File: src/rtl/dmem_pkg.sv
// Shared types and defaults for the data-memory responder and its trace FIFO.
package dmem_pkg;

   localparam int unsigned TOHOST_ADDR_DEFAULT = 100;
   localparam int unsigned PASS_VALUE_DEFAULT  = 25;

   typedef struct packed {
      logic [31:0] addr;
      logic [31:0] data;
   } trace_entry_t;

   typedef enum logic {
      RUN  = 1'b0,
      DONE = 1'b1
   } run_state_t;

endpackage

File: src/rtl/dmem_responder_trace_fifo.sv
// trace_fifo: synchronous FIFO of store-trace entries with sticky overflow.
// Full is judged at the start of the cycle, so a pop never makes room for a same-cycle push.
module trace_fifo
   import dmem_pkg::*;
#(
   parameter int unsigned DEPTH = 8
) (
   input  logic         clk,
   input  logic         reset,
   input  logic         push_i,
   input  trace_entry_t push_data_i,
   input  logic         pop_i,
   output trace_entry_t head_o,
   output logic         empty_o,
   output logic         full_o,
   output logic         ovf_o
);

   localparam int unsigned AW = $clog2(DEPTH);
   localparam int unsigned PW = AW + 1;

   logic [PW-1:0] wr_q, wr_d;
   logic [PW-1:0] rd_q, rd_d;
   logic          ovf_q, ovf_d;
   logic          do_push, do_pop;
   trace_entry_t  mem_q [DEPTH];

   // Extra pointer bit distinguishes full from empty when the indices match.
   assign empty_o = (wr_q == rd_q);
   assign full_o  = (wr_q[AW] != rd_q[AW]) && (wr_q[AW-1:0] == rd_q[AW-1:0]);
   assign do_push = push_i && !full_o;
   assign do_pop  = pop_i && !empty_o;
   assign head_o  = mem_q[rd_q[AW-1:0]];
   assign ovf_o   = ovf_q;

   always_comb begin
      wr_d  = wr_q + PW'(do_push);
      rd_d  = rd_q + PW'(do_pop);
      ovf_d = ovf_q | (push_i & full_o);
   end

   always_ff @(posedge clk) begin
      if (reset) begin
         wr_q  <= '0;
         rd_q  <= '0;
         ovf_q <= 1'b0;
      end else begin
         wr_q  <= wr_d;
         rd_q  <= rd_d;
         ovf_q <= ovf_d;
      end
   end

   always_ff @(posedge clk) begin
      if (!reset && do_push) begin
         mem_q[wr_q[AW-1:0]] <= push_data_i;
      end
   end

endmodule

File: src/rtl/dmem_responder.sv
// dmem_responder: word RAM, tohost verdict register and store-trace FIFO for the MEM stage.
// Optional: define DMEM_MISALIGN_CHECK_EN to turn misaligned stores into a fail verdict.
module dmem_responder
   import dmem_pkg::*;
#(
   parameter int unsigned DEPTH_WORDS = 64,
   parameter int unsigned TOHOST_ADDR = TOHOST_ADDR_DEFAULT,
   parameter int unsigned PASS_VALUE  = PASS_VALUE_DEFAULT,
   parameter int unsigned TRACE_DEPTH = 8
) (
   input  logic        clk,
   input  logic        reset,
   input  logic        MemWrite,
   input  logic [31:0] DataAdr,
   input  logic [31:0] WriteData,
   output logic [31:0] ReadData,
   output logic        done,
   output logic        pass,
   output logic        trace_valid,
   input  logic        trace_ready,
   output logic [31:0] trace_addr,
   output logic [31:0] trace_data,
   output logic        trace_ovf
);

   localparam int unsigned IW = $clog2(DEPTH_WORDS);

   run_state_t    state_q, state_d;
   logic          pass_q, pass_d;
   logic          ram_we;
   logic          is_tohost;
   logic          misalign;
   logic [IW-1:0] index;
   logic [31:0]   ram_q [DEPTH_WORDS];
   trace_entry_t  push_entry;
   trace_entry_t  head;
   logic          fifo_empty;
   logic          fifo_full_unused;

   assign index     = DataAdr[IW+1:2];
   assign is_tohost = (DataAdr == 32'(TOHOST_ADDR));

`ifdef DMEM_MISALIGN_CHECK_EN
   assign misalign = (DataAdr[1:0] != 2'b00);
`else
   assign misalign = 1'b0;
`endif

   assign ReadData = is_tohost ? {30'b0, pass_q, (state_q == DONE)} : ram_q[index];
   assign done     = (state_q == DONE);
   assign pass     = pass_q;

   // Verdict FSM: first tohost (or misaligned) store freezes done/pass.
   always_comb begin
      state_d = state_q;
      pass_d  = pass_q;
      ram_we  = 1'b0;
      if (MemWrite) begin
         if (is_tohost) begin
            if (state_q == RUN) begin
               state_d = DONE;
               pass_d  = (WriteData == 32'(PASS_VALUE));
            end
         end else if (misalign) begin
            if (state_q == RUN) begin
               state_d = DONE;
               pass_d  = 1'b0;
            end
         end else begin
            ram_we = 1'b1;
         end
      end
   end

   always_ff @(posedge clk) begin
      if (reset) begin
         state_q <= RUN;
         pass_q  <= 1'b0;
      end else begin
         state_q <= state_d;
         pass_q  <= pass_d;
      end
   end

   // RAM is deliberately not cleared by reset.
   always_ff @(posedge clk) begin
      if (!reset && ram_we) begin
         ram_q[index] <= WriteData;
      end
   end

   assign push_entry = '{addr: DataAdr, data: WriteData};

   trace_fifo #(
      .DEPTH (TRACE_DEPTH)
   ) u_trace_fifo (
      .clk         (clk),
      .reset       (reset),
      .push_i      (MemWrite && !reset),
      .push_data_i (push_entry),
      .pop_i       (trace_ready),
      .head_o      (head),
      .empty_o     (fifo_empty),
      .full_o      (fifo_full_unused),
      .ovf_o       (trace_ovf)
   );

   assign trace_valid = !fifo_empty;
   assign trace_addr  = head.addr;
   assign trace_data  = head.data;

endmodule

File: config.mk
export PLATFORM = asap7
export DESIGN_NAME = dmem_responder
export DESIGN_NICKNAME = d
export VERILOG_FILES = /design/src/rtl/dmem_pkg.sv /design/src/rtl/dmem_responder_trace_fifo.sv /design/src/rtl/dmem_responder.sv
export SDC_FILE = /design/constraint.sdc
export NUM_CORES = 2
export LEC_CHECK = 0
export BUFFER_PORTS_ARGS = -buffer_cell BUFx2_ASAP7_75t_R
export CAP_MARGIN = 30
export CORE_MARGIN = 0.5
export CORE_UTILIZATION = 50
export CORNER = BC
export CTS_CLUSTER_DIAMETER = 50
export DETAILED_ROUTE_END_ITERATION = 8
export GPL_TIMING_DRIVEN = 0
export MAX_ROUTING_LAYER = M5
export PLACE_DENSITY = 0.69
export SYNTH_ARGS = -nofsm -noshare
export SYNTH_HDL_FRONTEND = slang
export SYNTH_SLANG_ARGS = --single-unit
File: constraint.sdc
# times in ps, capacitances in fF
create_clock -name clk -period 275 [get_ports clk]
set_input_delay 13.75 -clock clk [delete_from_list [all_inputs] [get_ports clk]]
set_output_delay 13.75 -clock clk [all_outputs]
set_load 1 [all_outputs]
File: asap7_excerpts/config.mk
# Some lines of asap7/config.mk
# A value set with ?= is a default, which the design's own settings replace.
export DONT_USE_CELLS          = *x1p*_ASAP7* *xp*_ASAP7*
export DONT_USE_CELLS          += SDF* ICG*
export PLACE_DENSITY ?= 0.60
export MIN_ROUTING_LAYER       ?= M2
export MIN_CLK_ROUTING_LAYER   ?= M4
export MAX_ROUTING_LAYER       ?= M7
File: asap7_excerpts/tech.lef
# Some lines of asap7/lef/asap7_tech_1x_201209.lef
LAYER M2
  TYPE ROUTING ;
  DIRECTION HORIZONTAL ;
  WIDTH 0.018 ;
  PITCH 0.045 0.036 ;
END M2
LAYER M3
  TYPE ROUTING ;
  DIRECTION VERTICAL ;
  PITCH 0.036 ;
  WIDTH 0.018 ;
END M3
LAYER M4
  TYPE ROUTING ;
  DIRECTION HORIZONTAL ;
  PITCH 0.048 ;
  WIDTH 0.024 ;
END M4
LAYER M5
  TYPE ROUTING ;
  DIRECTION VERTICAL ;
  PITCH 0.048 ;
  WIDTH 0.024 ;
END M5
LAYER M6
  TYPE ROUTING ;
  DIRECTION HORIZONTAL ;
  PITCH 0.064 ;
  WIDTH 0.032 ;
END M6
LAYER M7
  TYPE ROUTING ;
  DIRECTION VERTICAL ;
  PITCH 0.064 ;
  WIDTH 0.032 ;
  TYPE ROUTING ;
  DIRECTION VERTICAL ;
END M7
# Some lines of asap7/lef/asap7sc7p5t_28_R_1x_220121a.lef
SITE asap7sc7p5t
  CLASS CORE ;
  SIZE 0.054 BY 0.270 ;
END asap7sc7p5t
File: asap7_excerpts/setRC.tcl
# Some lines of asap7/setRC.tcl
# Resistance in kohm and capacitance in fF, per um of wire. Final timing uses extracted values instead.
set_layer_rc -layer M2 -resistance 4.62311E-02 -capacitance 1.84542E-01
set_layer_rc -layer M3 -resistance 3.63251E-02 -capacitance 1.53955E-01
set_layer_rc -layer M4 -resistance 2.03083E-02 -capacitance 1.89434E-01
set_layer_rc -layer M5 -resistance 1.93005E-02 -capacitance 1.71593E-01
set_layer_rc -layer M6 -resistance 1.18619E-02 -capacitance 1.76146E-01
set_layer_rc -layer M7 -resistance 1.25311E-02 -capacitance 1.47030E-01
set_wire_rc -signal -resistance 3.23151E-02 -capacitance 1.73323E-01
set_wire_rc -clock -resistance 5.13971E-02 -capacitance 1.44549E-01
File: asap7_excerpts/cells.lib
/* Excerpt of the cell library that the flow read, with its values unchanged. Cells: for some kinds
   of gate, the type with the most instances after synthesis. Some cells of the worst setup path
   after layout are included. Delay tables are given for some arcs of that path, cut to the rows and
   columns near its slews and loads. Where several tables fit an arc's edges, the slowest sets its
   delay; tables that set no delay on this path are left out. Further tables are examples, with
   their first few index points only. All files have the units and conditions of the first. Other
   cells, attributes and tables are omitted. */
/* asap7/lib/NLDM/asap7sc7p5t_AO_RVT_FF_nldm_211120.lib.gz */
library (asap7sc7p5t_AO_RVT_FF_nldm_211120) {
  delay_model : table_lookup;
  capacitive_load_unit (1,ff);
  leakage_power_unit : "1pW";
  time_unit : "1ps";
  voltage_unit : "1V";
  input_threshold_pct_fall : 50;
  input_threshold_pct_rise : 50;
  nom_temperature : 0;
  nom_voltage : 0.77;
  output_threshold_pct_fall : 50;
  output_threshold_pct_rise : 50;
  slew_lower_threshold_pct_fall : 10;
  slew_lower_threshold_pct_rise : 10;
  slew_upper_threshold_pct_fall : 90;
  slew_upper_threshold_pct_rise : 90;
  operating_conditions (PVT_0P77V_0C) {
    process : 1;
    temperature : 0;
    voltage : 0.77;
  }
  lu_table_template (delay_template_7x7_x1) {
    variable_1 : input_net_transition;
    variable_2 : total_output_net_capacitance;
  }
  power_lut_template (power_template_7x7_x1) {
    variable_1 : input_transition_time;
    variable_2 : total_output_net_capacitance;
  }
  cell (AO21x1_ASAP7_75t_R) {
    area : 0.08748;
    leakage_power () {
      value : 82.0151;
    }
    pin (Y) {
      direction : output;
      function : "(A1 * A2) + (B)";
      max_capacitance : 46.08;
      internal_power () {
        related_pin : "B";
        when : "(!A1 * !A2)";
        rise_power (power_template_7x7_x1) {
          index_1 ("5, 10, 20");
          index_2 ("0.72, 1.44, 2.88");
          values ( \
            "0.124563, 0.130423, 0.135505", \
            "0.118582, 0.123404, 0.128664", \
            "0.11508, 0.119451, 0.125006" \
          );
        }
      }
    }
    pin (A1) {
      direction : input;
      capacitance : 0.620008;
    }
    pin (A2) {
      direction : input;
      capacitance : 0.634173;
    }
    pin (B) {
      direction : input;
      capacitance : 0.634463;
    }
  }
  cell (AOI21x1_ASAP7_75t_R) {
    area : 0.11664;
    pin (Y) {
      direction : output;
      function : "(!A1 * !B) + (!A2 * !B)";
      max_capacitance : 23.04;
      timing () {
        related_pin : "B";
        timing_sense : negative_unate;
        timing_type : combinational;
        when : "(A1 * !A2)";
        cell_fall (delay_template_7x7_x1) {
          index_1 ("10, 20, 40");
          index_2 ("2.88, 5.76, 11.52");
          values ( \
            "10.7903, 15.9704, 26.0171", \
            "13.6661, 19.081, 29.1646", \
            "17.6704, 24.6527, 35.6503" \
          );
        }
      }
    }
    pin (A1) {
      direction : input;
      capacitance : 1.23979;
    }
    pin (A2) {
      direction : input;
      capacitance : 1.08977;
    }
    pin (B) {
      direction : input;
      capacitance : 1.24162;
    }
  }
}
/* asap7/lib/NLDM/asap7sc7p5t_INVBUF_RVT_FF_nldm_220122.lib.gz */
library (asap7sc7p5t_INVBUF_RVT_FF_nldm_211120) {
  lu_table_template (delay_template_7x7_x1) {
    variable_1 : input_net_transition;
    variable_2 : total_output_net_capacitance;
  }
  cell (BUFx4f_ASAP7_75t_R) {
    area : 0.11664;
    pin (Y) {
      direction : output;
      function : "A";
      max_capacitance : 184.32;
      timing () {
        related_pin : "A";
        timing_sense : positive_unate;
        timing_type : combinational;
        cell_fall (delay_template_7x7_x1) {
          index_1 ("5, 10, 20, 40");
          index_2 ("5.76, 11.52, 23.04, 46.08");
          values ( \
            "15.0062, 18.7808, 25.7411, 39.3084", \
            "16.6978, 20.4654, 27.4395, 41.0018", \
            "19.7144, 23.497, 30.4303, 44.0261", \
            "24.4244, 28.3201, 35.3996, 48.9658" \
          );
        }
      }
    }
    pin (A) {
      direction : input;
      capacitance : 1.08995;
    }
  }
}
/* asap7/lib/NLDM/asap7sc7p5t_OA_RVT_FF_nldm_211120.lib.gz */
library (asap7sc7p5t_OA_RVT_FF_nldm_211120) {
  lu_table_template (delay_template_7x7_x1) {
    variable_1 : input_net_transition;
    variable_2 : total_output_net_capacitance;
  }
  cell (OA211x2_ASAP7_75t_R) {
    area : 0.11664;
    pin (Y) {
      direction : output;
      function : "(A1 * B * C) + (A2 * B * C)";
      max_capacitance : 92.16;
      timing () {
        related_pin : "A1";
        timing_sense : positive_unate;
        timing_type : combinational;
        cell_fall (delay_template_7x7_x1) {
          index_1 ("40, 80, 160");
          index_2 ("1.44, 2.88, 5.76");
          values ( \
            "29.6306, 32.4652, 37.0322", \
            "35.9326, 38.8888, 43.6299", \
            "45.5305, 48.688, 53.6975" \
          );
        }
      }
    }
    pin (A1) {
      direction : input;
      capacitance : 0.541166;
    }
    pin (A2) {
      direction : input;
      capacitance : 0.570419;
    }
    pin (B) {
      direction : input;
      capacitance : 0.437017;
    }
    pin (C) {
      direction : input;
      capacitance : 0.447261;
    }
  }
  cell (OA222x2_ASAP7_75t_R) {
    area : 0.17496;
    pin (Y) {
      direction : output;
      function : "(A1 * B1 * C1) + (A1 * B1 * C2) + (A1 * B2 * C1) + (A1 * B2 * C2) + (A2 * B1 * C1) + (A2 * B1 * C2) + (A2 * B2 * C1) + (A2 * B2 * C2)";
      max_capacitance : 92.16;
      timing () {
        related_pin : "B1";
        timing_sense : positive_unate;
        timing_type : combinational;
        when : "(!A1 * A2 * !B2 * !C1 * C2)";
        cell_rise (delay_template_7x7_x1) {
          index_1 ("40, 80");
          index_2 ("1.44, 2.88, 5.76");
          values ( \
            "31.6, 34.6943, 39.6972", \
            "37.2254, 40.3994, 45.4932" \
          );
        }
      }
    }
    pin (A1) {
      direction : input;
      capacitance : 0.652848;
    }
    pin (A2) {
      direction : input;
      capacitance : 0.609361;
    }
    pin (B1) {
      direction : input;
      capacitance : 0.608128;
    }
    pin (B2) {
      direction : input;
      capacitance : 0.56258;
    }
    pin (C1) {
      direction : input;
      capacitance : 0.611638;
    }
    pin (C2) {
      direction : input;
      capacitance : 0.578249;
    }
  }
}
/* asap7/lib/NLDM/asap7sc7p5t_SIMPLE_RVT_FF_nldm_211120.lib.gz */
library (asap7sc7p5t_SIMPLE_RVT_FF_nldm_250407) {
  lu_table_template (delay_template_7x7) {
    variable_1 : input_net_transition;
    variable_2 : total_output_net_capacitance;
  }
  cell (AND4x1_ASAP7_75t_R) {
    area : 0.10206;
    pin (Y) {
      direction : output;
      function : "(A * B * C * D)";
      max_capacitance : 46.08;
      timing () {
        related_pin : "B";
        timing_sense : positive_unate;
        timing_type : combinational;
        cell_rise (delay_template_7x7) {
          index_1 ("5, 10, 20");
          index_2 ("1.44, 2.88");
          values ( \
            "23.2283, 28.0631", \
            "24.134, 28.9659", \
            "26.0965, 30.9288" \
          );
        }
      }
    }
    pin (A) {
      direction : input;
      capacitance : 0.65759;
    }
    pin (B) {
      direction : input;
      capacitance : 0.613859;
    }
    pin (C) {
      direction : input;
      capacitance : 0.612111;
    }
    pin (D) {
      direction : input;
      capacitance : 0.630056;
    }
  }
  cell (NOR2x1_ASAP7_75t_R) {
    area : 0.08748;
    cell_leakage_power : 45.8729;
    leakage_power () {
      value : 45.8729;
    }
    pin (Y) {
      direction : output;
      function : "(!A * !B)";
      max_capacitance : 46.08;
    }
    pin (A) {
      direction : input;
      capacitance : 1.08944;
    }
    pin (B) {
      direction : input;
      capacitance : 1.10419;
    }
  }
  cell (NOR3x1_ASAP7_75t_R) {
    area : 0.16038;
    pin (Y) {
      direction : output;
      function : "(!A * !B * !C)";
      max_capacitance : 46.08;
      timing () {
        related_pin : "C";
        timing_sense : negative_unate;
        timing_type : combinational;
        cell_rise (delay_template_7x7) {
          index_1 ("10, 20");
          index_2 ("5.76, 11.52, 23.04");
          values ( \
            "23.1155, 38.0674, 67.9215", \
            "25.0658, 40.0496, 69.9097" \
          );
        }
      }
    }
    pin (A) {
      direction : input;
      capacitance : 1.43523;
    }
    pin (B) {
      direction : input;
      capacitance : 1.39649;
    }
    pin (C) {
      direction : input;
      capacitance : 1.3572;
    }
  }
}
/* asap7/lib/NLDM/asap7sc7p5t_SEQ_RVT_FF_nldm_220123.lib */
library (asap7sc7p5t_SEQ_RVT_FF_nldm_220123) {
  power_lut_template (passive_power_template_7x1) {
    variable_1 : input_transition_time;
  }
  cell (DFFHQNx1_ASAP7_75t_R) {
    area : 0.2916;
    leakage_power () {
      value : 150.698;
    }
    pin (QN) {
      direction : output;
      function : "IQN";
      max_capacitance : 46.08;
    }
    pin (CLK) {
      direction : input;
      capacitance : 0.52201;
      internal_power () {
        when : "(!D * !QN)";
        fall_power (passive_power_template_7x1) {
          index_1 ("5, 10");
          values ( \
            "0.729938, 0.724046" \
          );
        }
      }
    }
    pin (D) {
      direction : input;
      capacitance : 0.62135;
    }
    ff (IQN,IQNN) {
      clocked_on : "CLK";
      next_state : "!D";
    }
  }
}
; ---- Cells and area after synthesis, for the excerpt's cell types
[synth_cells_by_type]
columns = cell, n, area_um2
row1 = AO21x1, 2731, 238.908
row2 = NOR2x1, 2584, 226.048
row3 = DFFHQNx1, 2571, 749.704
row4 = OA211x2, 290, 33.826
row5 = OA222x2, 124, 21.695
row6 = AND4x1, 97, 9.900
row7 = AOI21x1, 43, 5.016
row8 = NOR3x1, 2, 0.321
row9 = types not in the excerpt (35), 3566, 337.687
row10 = total, 12008, 1623.104

; ---- Cell delays on the worst setup path of the routed design
; Extracted parasitics: loads include the wires, and delays are computed at the effective capacitance, not at the whole load.
[layout_launch]
path_kind = input to output
input_arrival_ps = 13.8
[layout_arcs]
columns = cell, arc, edge_in_out, wire_delay_in_ps, in_slew_ps, fanout, load_cap_fF, cell_delay_ps
row1 = BUFx4f, A -> Y, fall -> fall, 0.1, 0.2, 8, 18.11, 15.8
row2 = BUFx12f, A -> Y, fall -> fall, 9.4, 40.7, 10, 15.07, 23.3
row3 = BUFx4f, A -> Y, fall -> fall, 1.0, 13.5, 10, 26.78, 23.0
row4 = BUFx12f, A -> Y, fall -> fall, 17.0, 65.0, 10, 25.16, 26.3
row5 = BUFx12f, A -> Y, fall -> fall, 15.8, 51.9, 10, 27.90, 25.4
row6 = OA211x2, A1 -> Y, fall -> fall, 12.0, 41.5, 1, 1.69, 30.3
row7 = NOR3x1, C -> Y, fall -> rise, 0.2, 12.5, 1, 6.18, 23.2
row8 = OA222x2, B1 -> Y, rise -> rise, 3.9, 46.8, 1, 0.69, 30.9
row9 = AND4x1, B -> Y, rise -> rise, 0.0, 9.4, 1, 2.63, 27.7
row10 = AOI21x1, B -> Y, rise -> fall, 0.7, 22.3, 1, 4.87, 16.9
row11 = BUFx3, A -> Y, fall -> fall, 3.0, 35.6, 1, 1.10, 20.0
[layout_path_end]
arrival_time_ps = 340.0
required_time_ps = 261.2
slack_ps = -78.8

==> flow_summary.json <==
{
  "finalHoldViolCount": 0,
  "grt_pass1_vias": 109059,
  "r2r-start": "u_trace_fifo.rd_q[1]",
  "r2r_slack_ps": -37,
  "crit_path_end_kind": "output pin",
  "area.growth.synth_to_final_pct": 11.5,
  "ant_nets": 0,
  "violations": "negative setup slack",
  "detail_route.wl_per_cell_um": 5.43,
  "cp.required_ps": 261,
  "grt_max_degree": 28,
  "dp_hpwl_um": 49600,
  "cts.clk_slew.worst_paths_ps": 18,
  "drtPass1Iterations": 8,
  "root_buffer": "BUFx16f",
  "io_pins": 168,
  "hold_depth": 8,
  "fp.dieW_um": 58.0,
  "dieArea_um2": 3360,
  "worstHoldStart": "WriteData[30]",
  "diodes": 0,
  "finalMaxSlewViolations": 0,
  "max-slew-margin-rel_pct": 55.6,
  "place_ws_ps": -162,
  "gp_congestion": 0.882,
  "wl_m4_um": 16300,
  "clock_sinks": 2571,
  "clk_latency_ps": 100,
  "final_layout_size_suffix_gt1_share_pct": 28.6,
  "cp.arrival_ps": 340,
  "worst_pin_slew_ps": 142,
  "power.leakage_nw": 1180,
  "ys_warn_count": 1,
  "rsz0062_at_grt": "true",
  "fmax_mhz": 2830,
  "ir_drop_uv": 9410,
  "synthFlopType": "DFFHQNx1",
  "synth.most_common_cell": "AO21x1",
  "io_buffers": 105,
  "synthXorXnorAreaFrac_pct": 0.0790,
  "synth_compound_area_share_pct": 27.3,
  "num_vias": 139669,
  "synth_fp_nets": 12076,
  "coreArea_um2": 3230,
  "fillers": 15602,
  "wl_m3_um": 32000,
  "start_util_pct": 50.3,
  "die_h_um": 58.0,
  "yosysSeqAreaShare_pct": 46.2,
  "fin_ws_ps": -78.8,
  "synth_area_leader_cell": "DFFHQNx1",
  "cts_tree": "done",
  "setup_viol": 1155,
  "finalWorstPathRequiredPeriod_ps": 354,
  "finalWirelength_um": 73700,
  "p_per_area_nw_per_um2": 22500,
  "synthSimpleGateAreaFrac_pct": 19.6,
  "finalCritPeriodShare_pct": 129,
  "htree_levels": 4,
  "synth_top_area_share_pct": 46.2,
  "skew_ps": 9.57,
  "drc_errors": 0,
  "synthArstFlopShare_pct": 0,
  "ys_ff_latch": 2571,
  "r2r_cells": 13,
  "syn_avg_cell_area_um2": 0.135,
  "status": "complete, but fails checks",
  "syn_inst": 12008,
  "synthDistinctLibCells": 43,
  "post-route-cell-area_um2": 1810,
  "drtIter0Drc": 4493,
  "cp_max_fo": 10,
  "place_area_um2": 1650,
  "r2r-end": "u_trace_fifo.mem_q[6][45]",
  "clockBufferDepth": 4,
  "worstSetupPathType": "in -> out",
  "synth_comb_area_leader": "compound AO/OA/AOI/OAI gates",
  "grt_overflow": 0,
  "cts_buffers": 137,
  "syn_area_um2": 1620,
  "maxCapViolCount": 0,
  "start_kind": "input port",
  "via_per_inst": 10.3,
  "holdPathEnd": "pass",
  "wl_m2_um": 19300,
  "synth.area.top_cells": "DFFHQNx1 (46%), AO21x1 (15%), NOR2x1 (14%)",
  "rows": 210,
  "hp-class": "in -> reg",
  "yosys-top-cells-count": "AO21x1 (2731), NOR2x1 (2584), DFFHQNx1 (2571)",
  "grt_pass1_wl_um": 93000,
  "grt_usage_pct": 32.5,
  "synth_fa_ha_area_share_pct": 0,
  "nets": 12910
}
## where the power goes
| part | switching [W] | internal (W) |
|---|---|---|
| Sequential | 0.00169 | 0.0174 |
| Clock | 0.00540 | 0.00791 |
| Combinational | 0.00386 | 0.00452 |
## flip-flops by register name, summed over array words and instances, names as in the netlist
register	count
u_trace_fifo.rd_q	4
done	1
u_trace_fifo.wr_q	4
u_trace_fifo.mem_q	512
ram_q	2048
u_trace_fifo.ovf_o	1
pass	1
## area by class of cell
type                            count  area, µm²  area share, %
Multi-Input combinational cell   7861        767           42.4
Sequential cell                  2571        750           41.4
Buffer                           1271        121           6.70
Clock buffer                      212       72.9           4.03
Timing Repair Buffer              702       63.3           3.50
Tap cell                          632       18.4           1.02
Inverter                          297       13.3          0.733
Clock inverter                     25       3.41          0.189
Timing Repair inverter              1     0.0875        0.00484
## per-layer routing
layer | part of all wire (%) | global-route usage [%]
M5 | 8.4 | 11.8
M2 | 26 | 47.3
M6 | 0 | -
M4 | 22 | 17.9
M7 | 0 | -
M3 | 43 | 47.0
## metrics by stage
step / instances / utilization (%) / hold slack (ps) / TNS, ps / total power [W]
4_1_cts: 13428 / 55.1 / 0.201 / -17801 / 0.0400
2_1_floorplan: 12008 / - / 8.48 / 0 / 0.0253
3_3_place_gp: 12745 / 51.1 / 37.4 / -79044 / 0.0269
5_1_grt: 13572 / 56.1 / 12.1 / -20579 / 0.0411
6_report: 13572 / 56.1 / 11.0 / -23522 / 0.0408
3_5_place_dp: 12745 / 51.1 / 37.6 / -82433 / 0.0270
## kinds of logic (layout without fill, tap and decap cells)
| kind of cell | Yosys count | count (layout) |
|---|---|---|
| AOI/OAI and AO/OA | 4245 | 4245 |
| buffers and inverters | 1576 | 2508 |
| xor gates and xnor gates | 8 | 8 |
| and+or+nand+nor | 3608 | 3608 |
| DFF | 2571 | 2571 |
## worst max-delay path, cell delays in order
cell and delay, ps:
BUFx4f 16, BUFx12f 23, BUFx4f 23, BUFx12f 26, BUFx12f 25, OA211x2 30, NOR3x1 23, OA222x2 31
AND4x1 28, AOI21x1 17, BUFx3 20
## what timing repair did
| item | CTS | global route |
|---|---|---|
| gates cloned | 13 | 18 |
| gates resized for setup | 664 | 502 |
| hold endpoints to repair | 2476 | 0 |
| setup buffers | 70 | 138 |
| hold buffers | 363 | 0 |
| endpoints found under the setup margin | 442 | 1038 |
| pin swaps | 105 | 149 |
## placed cells by master (no fill, tap or decap), drive strengths merged, types with 6 or more instances in the layout
cell    count
AO222      20
AO21     2815
NAND2     351
AOI21      43
OR5         8
OA222     124
AND3       93
OR2       119
OR4        58
AOI22       8
AO22        6
DFFHQN   2571
AO221      26
BUF      2185
OAI21     110
AO31        6
NOR2     2584
AND4       97
OA33       90
AO33       14
OA22      384
OA21       96
OR3       117
AND2      174
INV       319
OAI22     206
OA211     290
## how the worst max path moves through the flow
| stage | endpoint | slack [ps] | cells past startpoint | start |
|---|---|---|---|---|
| floorplan | u_trace_fifo.mem_q[0][36] | 31 | 10 | u_trace_fifo.rd_q[1] |
| finish | ReadData[0] | -79 | 11 | DataAdr[2] |
| global route | ReadData[4] | -71 | 7 | ram_q[21][4] |
| detailed placement | ReadData[23] | -162 | 12 | DataAdr[3] |
| CTS | ReadData[4] | -78 | 8 | ram_q[55][4] |
| global placement | ReadData[23] | -166 | 12 | DataAdr[3] |
(Power assumes the default switching activity.)
